File: src/rtl/asyn_dff_pipe.sv
// asyn_dff_pipe: elastic valid/ready delay line of DEPTH async-reset register stages with bubble collapse.
// Latency: a word accepted at edge N into an empty pipe shows on out_* after edge N+DEPTH-1; 1 word/cycle sustained.
// Backpressure: empty stages always accept, so in_ready drops only when every stage is full and out_ready=0.
//
// Ports:
//   clk, rst_n              rising-edge clock, asynchronous active-low reset
//   clr                     synchronous flush: empties every stage and reloads RESET_VAL
//   in_valid/in_ready/in_data     upstream handshake and payload
//   out_valid/out_ready/out_data  downstream handshake and payload (last stage)
//   count                   number of occupied stages, 0..DEPTH
module asyn_dff_pipe #(
    parameter int               WIDTH     = 8,
    parameter int               DEPTH     = 4,
    parameter logic [WIDTH-1:0] RESET_VAL = '0
) (
    input  logic                       clk,
    input  logic                       rst_n,
    input  logic                       clr,
    input  logic                       in_valid,
    output logic                       in_ready,
    input  logic [WIDTH-1:0]           in_data,
    output logic                       out_valid,
    input  logic                       out_ready,
    output logic [WIDTH-1:0]           out_data,
    output logic [$clog2(DEPTH+1)-1:0] count
);

    localparam int CW = $clog2(DEPTH+1);

    logic [DEPTH-1:0] vld;
    logic [DEPTH-1:0] mv;
    logic [WIDTH-1:0] dat [DEPTH];

    logic in_fire;
    logic out_fire;

    // A stage moves when it is empty or the stage below it moves. Unrolled,
    // stage k is blocked only when stages k..DEPTH-1 are all full and the
    // output is stalled, so a running AND from the output end gives every
    // enable without a self-referencing chain.
    always_comb begin
        logic all_full;
        all_full = 1'b1;
        mv       = '0;
        for (int k = DEPTH - 1; k >= 0; k--) begin
            all_full = all_full & vld[k];
            mv[k]    = !all_full | out_ready;
        end
    end

    // Combinational out_ready -> in_ready path is intentional: a full pipe
    // still accepts a word in the same cycle the output drains one.
    assign in_ready  = mv[0] & !clr;
    assign out_valid = vld[DEPTH-1];
    assign out_data  = dat[DEPTH-1];

    assign in_fire  = in_valid & in_ready;
    assign out_fire = out_valid & out_ready;

    genvar k;
    for (k = 0; k < DEPTH; k++) begin : g_stage
        logic             up_vld;
        logic [WIDTH-1:0] up_dat;
        logic             s_vld;
        logic [WIDTH-1:0] s_dat;

        if (k == 0) begin : g_head
            assign up_vld = in_valid;
            assign up_dat = in_data;
        end else begin : g_body
            assign up_vld = vld[k-1];
            assign up_dat = dat[k-1];
        end

        // Payload only loads behind a valid bit; an empty stage keeps stale
        // data to avoid toggling the wide register for nothing.
        always_ff @(posedge clk or negedge rst_n) begin
            if (!rst_n) begin
                s_vld <= 1'b0;
                s_dat <= RESET_VAL;
            end else if (clr) begin
                s_vld <= 1'b0;
                s_dat <= RESET_VAL;
            end else if (mv[k]) begin
                s_vld <= up_vld;
                if (up_vld) begin
                    s_dat <= up_dat;
                end
            end
        end

        assign vld[k] = s_vld;
        assign dat[k] = s_dat;
    end

    // Occupancy tracks fires rather than recounting vld each cycle.
    always_ff @(posedge clk or negedge rst_n) begin
        if (!rst_n) begin
            count <= '0;
        end else if (clr) begin
            count <= '0;
        end else if (in_fire && !out_fire) begin
            count <= count + CW'(1);
        end else if (out_fire && !in_fire) begin
            count <= count - CW'(1);
        end
    end

endmodule

File: config.mk
export PLATFORM = asap7
export DESIGN_NAME = asyn_dff_pipe
export DESIGN_NICKNAME = d
export VERILOG_FILES = /design/src/rtl/asyn_dff_pipe.sv
export SDC_FILE = /design/constraint.sdc
export NUM_CORES = 1
export LEC_CHECK = 0
export BUFFER_PORTS_ARGS = -buffer_cell BUFx3_ASAP7_75t_R
export CAP_MARGIN = 15
export CORE_MARGIN = 1
export CORE_UTILIZATION = 55
export CORNER = WC
export CTS_BUF_LIST = BUFx16f_ASAP7_75t_R
export CTS_CLUSTER_DIAMETER = 30
export DETAILED_ROUTE_END_ITERATION = 7
export PLACE_DENSITY = 0.77
export SKIP_LAST_GASP = 1
export SYNTH_ARGS = -nofsm -noshare
export SYNTH_HDL_FRONTEND = slang
export SYNTH_SLANG_ARGS = --single-unit
File: constraint.sdc
# times in ps, capacitances in fF
create_clock -name clk -period 610 [get_ports clk]
set_input_delay 61 -clock clk [delete_from_list [all_inputs] [get_ports clk]]
set_output_delay 61 -clock clk [all_outputs]
set_load 0.5 [all_outputs]
**Word level (Yosys, flattened, before mapping)**

Cells that the tools add are included.

- Add/subtract/negate cells: 2
- Multiplexer cells: 23
- Bitwise gates (word level): 10
- Reduce and logical (&&, ||, !) cells: 22

Operators by type and width:

| cell | number |
|---|---|
| $mux 8 | 12 |
| $reduce_bool 2->1 | 8 |
| $mux 3 | 3 |
| $mux 1 | 8 |
| $reduce_and 2->1 | 4 |
| $logic_not 1->1 | 7 |
| $and 1x1->1 | 6 |
| $or 1x1->1 | 4 |
| $add 3x1->3 const B | 1 |
| $reduce_bool 3->1 | 1 |
| $sub 3x1->3 const B | 1 |
| $logic_and 1x1->1 | 2 |

- Bits in registers: 39
- Input bits: 13
- Output and inout port bits: 13
- Word-level logic and storage cells: 66

**Longest topological paths before layout**

Gate-level depths: netlist of the first run.

- Depth after elaboration: 12
- Depth in mapped cells: 7

**Worst setup path before layout of the first run**

No wires, ideal clock.

- Path type: register to register
- Start point: register g_stage[2].s_vld
- End point: register count[1]
- Setup time: 33.0 ps
- Arrival time: 375.7 ps
- Required time: 577.0 ps
- Slack: 201.3 ps
- Stages on the path, launching flop included: 7
- Period minus slack after synthesis: 408.7 ps
- Path through: DFFASRHQNx1 > OR5x2 > AND2x2 > OR3x1 > AOI22x1 > AO32x1 > BUFx3

- Word-level cells in the longest chain between the ends: 10
- Elaborated cells between the ends (all ways): 13
- Those cells by class: mux: 2; bitwise: 6; reduce/logical: 5

Ends and longest elaborated chain:

| what | RTL line | text |
|---|---|---|
| start, declared | 64 | `logic s_vld;` |
| start signal, assigned | 85 | `s_vld <= up_vld;` |
| $and 1x1->1 * (3 in series) | 46 | `all_full = all_full & vld[k];` |
| $logic_not 1->1 * | 47 | `mv[k] = !all_full \| out_ready;` |
| $or 1x1->1 * | 47 |  |
| $and 1x1->1 * | 53 | `assign in_ready = mv[0] & !clr;` |
| $and 1x1->1 * | 57 | `assign in_fire = in_valid & in_ready;` |
| $logic_and 1x1->1 or $logic_not 1->1 (tied branches) | 102, 104 |  |
| $mux 3 or $logic_and 1x1->1 (tied branches) | 102, 104 |  |
| $mux 3 or $reduce_bool 3->1 (tied branches) | -- |  |
| end signal, assigned | 103 | `count <= count + CW'(1);` |
| end signal, assigned | 105 | `count <= count - CW'(1);` |
| end, declared | 25 | `output logic [$clog2(DEPTH+1)-1:0] count` |

Mark *: on every way between the ends. The rest lies on a longest branch, timed or not.
A chain may end at the register's enable or synchronous reset.

**Worst setup path after layout of the first run**

- Start point: register g_stage[2].s_vld
- End point: register count[2]

Same word-level chain as after synthesis.

==> results of run 1 <==
## cells by family after synthesis
family                 Yosys count  share of synthesized area (%)
flip-flops                      39                           56.8
other                            1                          0.168
AND/OR/NAND/NOR                 24                           8.96
AO/OA/AOI/OAI                   49                           24.0
buffers and inverters           37                           9.46
XOR/XNOR                         1                          0.616
## worst max-delay path by stage
stage / slack, ps / endpoint / startpoint / cells after the start
final: 160 / count[2] / g_stage[2].s_vld / 5
after global routing: 146 / count[2] / g_stage[2].s_vld / 5
after CTS: 161 / count[2] / g_stage[2].s_vld / 5
after detailed placement: 164 / count[2] / g_stage[2].s_vld / 5
after global placement: 171 / count[2] / g_stage[2].s_vld / 5
after floorplan: 201 / count[1] / g_stage[2].s_vld / 6
## routing by layer
metal / share of wire [%] / GRT usage [%] / vias up
M1: - / - / 579
M2: 36 / 14.1 / 841
M3: 52 / 13.2 / 80
M4: 8.5 / 2.80 / 15
M5: 3.4 / 2.71 / 0
M6: 0 / 0 / 0
M7: 0 / 0 / -
## registers in the layout, summed over array words and instances (netlist names)
name	cells
g_stage.s_vld	3
out_data	8
out_valid	1
g_stage.s_dat	24
count	3
## cell type report
cell class / count / area (um^2)
clock buffer: 5 / 1.60
clock inverter: 3 / 0.233
fill: 217 / 14.4
inverter: 19 / 0.831
multi-input combinational: 74 / 8.75
sequential: 39 / 14.8
tap: 50 / 1.46
tie: 39 / 1.71
timing repair buffer: 25 / 2.19
## cell usage in the layout, fill, tap and decap left out, types with 2 or more instances in the layout
| cell | n |
|---|---|
| OA21x2 | 6 |
| AND2x2 | 3 |
| OAI22x1 | 24 |
| OR3x1 | 6 |
| DFFASRHQNx1 | 39 |
| NAND2x1 | 8 |
| INVx1 | 19 |
| BUFx16f | 5 |
| BUFx3 | 25 |
| AO21x1 | 4 |
| OA211x2 | 8 |
| AOI21x1 | 4 |
| OR4x1 | 2 |
| TIEHIx1 | 39 |
| INVx4 | 2 |
## worst max-delay path, delay by kind of cell (launching register included)
family	cells	cell delay [ps]
and+or+nand+nor	4	271
DFF	1	113
AOI/OAI and AO/OA	1	31
## stage by stage
stage          total power, mW  setup slack, ps
2_1_floorplan           0.0537              201
6_report                 0.126              160
4_1_cts                  0.126              161
3_3_place_gp            0.0558              171
3_5_place_dp            0.0561              164
5_1_grt                  0.129              146
## power groups by stage
stage	Combinational (mW)	Clock (mW)	Sequential, mW
CTS	0.0149	0.0707	0.0407
global placement	0.0145	0	0.0413
floorplan	0.0127	0	0.0410
global route	0.0157	0.0727	0.0409
finish	0.0149	0.0705	0.0407
detailed placement	0.0148	0	0.0413
==> summary.txt, run 1 <==
Worst setup path
  • R2r worst-path depth: 5
  • Crit path arrival time: 473 ps
  • Crit-path max FO: 21
  • Worst reg2reg path startpoint: g_stage[2].s_vld
  • Crit-path cells: OR5x2 -> NAND2x2 -> OR4x1 -> AND3x1 -> OA21x2
  • Critical Path RT: 633 ps
  • Reg2reg setup slack: 160 ps
  • Kind of critical path: flip-flop to flip-flop
  • Worst r2r dst: count[2]
  • Worst setup SP type: flip-flop
  • Slowest cell on the critical path: DFFASRHQNx1
  • Critical Path Sink Type: flip-flop
  • CP max stage delay: 113 ps

Pwr
  • Power Internal: 0.0908 mW
  • Psw: 0.0350 mW
  • Sw Share: 27.8%
  • Power share of the sequential group: 32.3%
  • Leakage: 293 nW
  • Pwr/cell area: 4000 nW/um^2
  • Gate power share: 11.8%
  • Peak VDD IR: 0.00141 V
  • Clk pwr share: 55.9%

STA
  • Slew margin rel.: 45.0%
  • Final TNS setup: 0 ps
  • Fmax: 2220 MHz
  • Fin crit period: 450 ps
  • Period utilization: 73.8%
  • Final-report hold violation count: 0
  • Fin. max-slew vios: 0
  • Min Hold Slack: 35.4 ps
  • Setup violators final: 0
  • Least-Margin Pin Slew: 176 ps
  • RSZ-0062 raised after global routing: no
  • Skew final: 3.14 ps

Synth
  • Synthesis Warnings: 1
  • Yosys top cell area share: 56.8%
  • Register area share after synthesis: 56.8%
  • Count of cell types in the netlist: 26
  • Mapped cell area: 26.0 um^2
  • Top_reg_cell synth: DFFASRHQNx1
  • Dominant cells by area after synthesis: DFFASRHQNx1 (57%), OAI22x1 (13%), BUFx2 (3.9%)
  • Synthesized instance count: 151
  • Most common cell in the netlist: DFFASRHQNx1
  • Synth top cells by count: DFFASRHQNx1 (39), OAI22x1 (24), INVx1 (19)
  • Ys async rst share: 100%
  • Avg Inst Size Synth: 0.172 um^2
  • Cell taking the most area after synthesis: DFFASRHQNx1
  • FF+latch count, synth: 39

Clocking
  • Skew-Pair Late Insertion Delay: 55 ps
  • Setup Fix Bufs, Post-CTS: 0
  • PostCTS Resize Cnt: 0
  • CTS buffer count: 5
  • Root buf cell: BUFx16f
  • Clock transition at path regs: 15 ps
  • Max clock buf depth: 2
  • CTS tree: built
  • Number of hold buffers added after CTS: 0
  • Clk sinks: 39
  • Max H-tree Level: 2

Routing
  • M4 wire len: 33 um
  • Post-route antenna net violation count: 0
  • M3 WL post-DR: 202 um
  • M2 wire length: 138 um
  • Vias/cell: 5.96
  • DRC: 0
  • Vias post-DR: 1515
  • Initial DRC Count: 29
  • Routed wire length: 388 um
  • WL/cell: 1.53 um
  • Router iterations before antenna repair: 4

Die
  • # rows: 25
  • Die Footprint: 78.9 um^2
  • Initial Util: 56.7%
  • Die width: 8.88 um
  • Ports: 26
  • Core ar.: 45.9 um^2
  • Chip Height: 8.88 um

Final layout
  • Nets: 216
  • Share of layout cells above drive strength 1: 26.5%
  • Area grow syn2layout: 21.2%
  • Fin area: 31.6 um^2
  • Fin cells: 254
  • Antenna Cells: 0
  • Layout Utilization: 68.7%

Placed design
  • RD Place Congestion: 0.488
  • Post-detail-place hpwl: 285 um
  • Placed instance count: 246
  • Port Buf Inserts: 25
  • Area after DPL: 29.7 um^2

Run status
  • Status: finished, final reports clean

Worst hold path
  • Worst Hold Class: input pin to async pin

Global routing
  • Pin count of the biggest net entering global routing: 40
  • GR Overflow Total: 0
  • First-pass GRT wire length: 662 um
  • Total GRT Usage: 6.66%
  • Number of global-route vias before repair: 1412

Run
  • Max-cap violations: 0
No activity file was read; power rests on OpenSTA's default activity.
==> run 2, diff against run 1 <==
--- a/config.mk
+++ b/config.mk
@@ -8,12 +8,12 @@
 export BUFFER_PORTS_ARGS = -buffer_cell BUFx3_ASAP7_75t_R
 export CAP_MARGIN = 15
 export CORE_MARGIN = 1
-export CORE_UTILIZATION = 55
+export CORE_UTILIZATION = 52
 export CORNER = WC
 export CTS_BUF_LIST = BUFx16f_ASAP7_75t_R
 export CTS_CLUSTER_DIAMETER = 30
 export DETAILED_ROUTE_END_ITERATION = 7
-export PLACE_DENSITY = 0.77
+export PLACE_DENSITY = 0.76
 export SKIP_LAST_GASP = 1
 export SYNTH_ARGS = -nofsm -noshare
 export SYNTH_HDL_FRONTEND = slang
==> constraint.sdc (replaced) <==
# times in ps, capacitances in fF
create_clock -name clk -period 375 [get_ports clk]
set_input_delay 37.5 -clock clk [delete_from_list [all_inputs] [get_ports clk]]
set_output_delay 37.5 -clock clk [all_outputs]
set_load 0.5 [all_outputs]
==> summary.txt, run 2 (synthesized netlist as in run 1, its figures left out) <==
Clocking
  • Skew-Pair Late Insertion Delay: 56 ps
  • Clock transition at path regs: 15 ps
  • Clk sinks: 39
  • Max clock buf depth: 2
  • CTS buffer count: 5
  • CTS tree: built
  • Max H-tree Level: 2
  • Root buf cell: BUFx16f
  • Number of hold buffers added after CTS: 0

STA
  • Fmax: 2600 MHz
  • Fin crit period: 385 ps
  • Least-Margin Pin Slew: 181 ps
  • Final-report hold violation count: 0
  • RSZ-0062 raised after global routing: yes
  • Final worst setup slack: -9.73 ps
  • Min Hold Slack: 8.65 ps
  • Setup violators final: 4
  • Fin. max-slew vios: 0
  • Slew margin rel.: 43.3%
  • Period utilization: 103%
  • Skew final: 2.98 ps

Global routing
  • Number of global-route vias before repair: 1557
  • First-pass GRT wire length: 702 um
  • GR Overflow Total: 0
  • Pin count of the biggest net entering global routing: 40
  • Total GRT Usage: 6.88%

Pwr
  • Pwr Total: 0.207 mW
  • Peak VDD IR: 0.00208 V
  • Leakage: 322 nW
  • Pwr/cell area: 6250 nW/um^2

Run status
  • Status: finished, violations left
  • Violated checks: setup timing

Placed design
  • Placed instance count: 257
  • RD Place Congestion: 0.493
  • Post-detail-place hpwl: 300 um
  • Port Buf Inserts: 25

Routing
  • Vias post-DR: 1588
  • Router iterations before antenna repair: 3
  • WL/cell: 1.52 um
  • Vias/cell: 5.93
  • Post-route antenna net violation count: 0
  • DRC: 0
  • Routed wire length: 408 um
  • Initial DRC Count: 19

Die
  • Chip Height: 9.08 um
  • Die width: 9.08 um
  • Core ar.: 47.4 um^2
  • Ports: 26
  • Die Footprint: 82.4 um^2
  • Initial Util: 55.0%
  • # rows: 25

Worst setup path
  • Critical Path Sink Type: flip-flop
  • Critical Path RT: 399 ps
  • Crit-path max FO: 4
  • Crit path arrival time: 408 ps
  • Worst setup SP type: flip-flop
  • Kind of critical path: flip-flop to flip-flop

Final layout
  • Multi-input logic area: 8.86 um^2
  • Biggest register: g_stage.s_dat
  • Most frequent cells in the layout: DFFASRHQNx1 (39), TIEHIx1 (39), BUFx3 (25)
  • Fin cells: 268
  • Share of layout cells above drive strength 1: 31.2%
  • Max reg flops: 24
  • Nets: 230
  • Register area: 14.8 um^2
  • Layout Utilization: 69.8%
  • Antenna Cells: 0
  • Filler cells: 224
  • Area grow syn2layout: 26.9%

Run
  • Max-cap violations: 0

Worst hold path
  • Worst Hold Class: input pin to async pin
-- run 2: cell count changes in the layout (fill, tap and decap cells not counted), sizes merged --
| cell | before | now |
|---|---|---|
| BUF | 30 | 44 |
-- run 2: cell type report --
class	instances	area share [%]
Clock buffer	5	4.85
Sequential cell	39	44.7
Tap cell	50	4.41
Tie cell	39	5.16
Timing Repair Buffer	39	10.8
Inverter	19	2.51
Clock inverter	3	0.706
Multi-Input combinational cell	74	26.8
-- run 2: path summary, 6_finish.rpt --
kind / cells past startpoint / slack, ps / to / start
max: 5 / -10 / count[2] / out_valid
min: 1 / 9 / count[1] / rst_n
max reg2reg: 5 / -10 / count[2] / out_valid
min reg2reg: 1 / 83 / out_data[3] / out_data[3]
max in group asynchronous: 1 / 320 / g_stage[0].s_vld / rst_n
min in group clk: 2 / 10 / g_stage[0].s_vld / clr
-- run 2: power breakdown --
| group | switching [mW] | internal [mW] | total [mW] |
|---|---|---|---|
| logic | 0.0146 | 0.0123 | 0.0271 |
| registers | 0.00311 | 0.0629 | 0.0661 |
| clock network | 0.0391 | 0.0745 | 0.114 |
| total | 0.0567 | 0.150 | 0.207 |
-- run 2: critical path, cell delays in order, from the launching register on --
cell and delay (ps):
DFFASRHQNx1 90, OR5x2 107, AND2x4 41, OR4x1 59, AOI21x1 22, OA21x2 33
-- run 2: metal layers --
| layer | track usage, % | wire [um] |
|---|---|---|
| M7 | 0 | 0 |
| M6 | 0 | 0 |
| M5 | 2.27 | 13 |
| M4 | 3.26 | 42 |
| M3 | 14.2 | 212 |
| M2 | 13.9 | 139 |
-- run 2: repair_timing --
item / CTS / global route
pin swaps: 5 / 4
resized for setup: 3 / 3
endpoints found under the setup margin: 11 / 13
setup buffers: 2 / 1
-- run 2: per-stage QoR --
stage	TNS (ps)	instance area, um^2	setup WS, ps
3_5_place_dp	-77.1	30.7	-17.6
2_1_floorplan	-152	27.7	-32.6
3_3_place_gp	-9.38	30.7	-8.60
4_1_cts	-26.7	32.8	-8.43
6_report	-29.9	33.1	-9.73
5_1_grt	-47.9	33.1	-12.8
==> run 3, diff against run 2 <==
--- a/config.mk
+++ b/config.mk
@@ -13,7 +13,7 @@
 export CTS_BUF_LIST = BUFx16f_ASAP7_75t_R
 export CTS_CLUSTER_DIAMETER = 30
 export DETAILED_ROUTE_END_ITERATION = 7
-export PLACE_DENSITY = 0.76
+export PLACE_DENSITY = 0.77
 export SKIP_LAST_GASP = 1
 export SYNTH_ARGS = -nofsm -noshare
 export SYNTH_HDL_FRONTEND = slang
==> summary.txt, run 3 (synthesized netlist as in run 1, its figures left out) <==
Run status
  • Status: finished, violations left
  • Violated checks: setup timing

Clocking
  • Root buf cell: BUFx16f
  • CTS tree: built
  • Clock transition at path regs: 15 ps
  • CTS buffer count: 5
  • Max clock buf depth: 2
  • Clk sinks: 39
  • Skew-Pair Late Insertion Delay: 55 ps
  • Max H-tree Level: 2
  • Number of hold buffers added after CTS: 0

Final layout
  • Share of layout cells above drive strength 1: 30.6%
  • Area grow syn2layout: 25.9%
  • Filler cells: 231
  • Nets: 228
  • Max reg flops: 24
  • Antenna Cells: 0
  • Most frequent cells in the layout: DFFASRHQNx1 (39), TIEHIx1 (39), BUFx3 (25)
  • Layout Utilization: 69.2%
  • Biggest register: g_stage.s_dat

Die
  • Chip Height: 9.08 um
  • Core ar.: 47.4 um^2
  • Die width: 9.08 um
  • Initial Util: 55.0%
  • Ports: 26
  • Die Footprint: 82.4 um^2
  • # rows: 25

STA
  • Final worst setup slack: -6.84 ps
  • Final-report hold violation count: 0
  • Period utilization: 102%
  • Fin crit period: 382 ps
  • RSZ-0062 raised after global routing: yes
  • Fin. max-slew vios: 0
  • Least-Margin Pin Slew: 174 ps
  • Setup violators final: 3
  • Skew final: 3.22 ps
  • Slew margin rel.: 45.7%
  • Fmax: 2620 MHz

Global routing
  • Number of global-route vias before repair: 1512
  • Total GRT Usage: 6.63%
  • First-pass GRT wire length: 676 um
  • GR Overflow Total: 0
  • Pin count of the biggest net entering global routing: 40

Placed design
  • Post-detail-place hpwl: 295 um
  • RD Place Congestion: 0.504
  • Port Buf Inserts: 25

Routing
  • Routed wire length: 397 um
  • Vias/cell: 6.00
  • WL/cell: 1.49 um
  • Initial DRC Count: 29
  • Post-route antenna net violation count: 0
  • Vias post-DR: 1596
  • Router iterations before antenna repair: 2
  • DRC: 0

Pwr
  • Power share of the sequential group: 31.9%
  • Pwr Total: 0.207 mW
  • Power Internal: 0.149 mW
  • Peak VDD IR: 0.00233 V
  • Gate power share: 12.8%
  • Psw: 0.0572 mW
  • Leakage: 316 nW
  • Pwr/cell area: 6320 nW/um^2
  • Clk pwr share: 55.3%
  • Sw Share: 27.7%

Run
  • Max-cap violations: 0

Worst setup path
  • Critical Path RT: 401 ps
  • Critical Path Sink Type: flip-flop
  • Critical path buffers and inverters: 0
  • Crit path arrival time: 408 ps
  • Crit-path cells: OR5x2 -> AND2x4 -> OR4x1 -> AOI21x1 -> OA21x2
  • CP max stage delay: 108 ps
  • Slowest cell on the critical path: OR5x2
  • Crit-path max FO: 5
  • Kind of critical path: flip-flop to flip-flop
  • Worst setup SP type: flip-flop
  • CP top delay family: simple AND/OR/NAND/NOR gates

Worst hold path
  • Worst Hold Class: input pin to flip-flop
## run 3: cell types whose count changed in the layout (fill, tap and decap cells not counted)
cell / previous run / this run
AND2x2: 1 / 2
AND2x4: 2 / 1
BUFx2: 9 / 8
BUFx6f: 5 / 4
INVx3: 0 / 1
INVx4: 2 / 0
INVx5: 0 / 1
## run 3: area by class of cell
type	count	area, um^2	share of cell area (%)
clock buffer	5	1.60	4.89
clock inverter	3	0.233	0.712
inverter	19	0.831	2.54
multi-input combinational	74	8.81	26.9
sequential	39	14.8	45.1
tap	50	1.46	4.45
tie	39	1.71	5.20
timing repair buffer	37	3.35	10.2
## run 3: final timing paths
path                             startpoint          endpoint  slack (ps)  cells past startpoint
max in group asynchronous             rst_n       out_data[2]         325                      1
worst min register to register  out_data[1]       out_data[1]          83                      1
worst max register to register    out_valid          count[2]          -7                      5
worst max-delay path              out_valid          count[2]          -7                      5
min in group asynchronous             rst_n          count[1]          10                      1
worst min-delay path                    clr  g_stage[0].s_vld          10                      2
## run 3: metal layers
layer	global-route usage, %	routed length [um]	share of wire, %	vias up
M1	-	-	-	603
M4	3.15	40	10	16
M5	2.33	14	3.5	0
M2	13.5	133	34	885
M7	0	0	0	-
M6	0	0	0	0
M3	13.5	209	53	92
## run 3: through the flow
stage	instance area, um^2	std cells	hold WS (ps)	worst slack, ps	TNS [ps]
after floorplan	27.7	189	9.25	-32.6	-152
after global placement	30.7	257	68.7	-8.27	-8.27
after detailed placement	30.7	257	70.2	-14.9	-64.5
after CTS	32.6	265	10.2	-11.1	-24.7
after global routing	32.8	266	12.8	-16.3	-72.1
final	32.8	266	9.99	-6.84	-15.9
## run 3: worst register-to-register path: stages, from the launching register on
cell and delay [ps]:
DFFASRHQNx1 91, OR5x2 108, AND2x4 41, OR4x1 59
AOI21x1 21, OA21x2 33
## run 3: repair_timing
item,CTS,global route
pin swaps,7,3
setup buffers,0,1
endpoints found under the setup margin,11,19
resized for setup,2,1
## run 3: power groups by stage
stage / Combinational (mW) / Clock, mW / Sequential, mW
3_5_place_dp: 0.0261 / 0 / 0.0669
5_1_grt: 0.0281 / 0.118 / 0.0662
2_1_floorplan: 0.0205 / 0 / 0.0667
4_1_cts: 0.0263 / 0.115 / 0.0660
6_report: 0.0266 / 0.114 / 0.0660
3_3_place_gp: 0.0256 / 0 / 0.0668
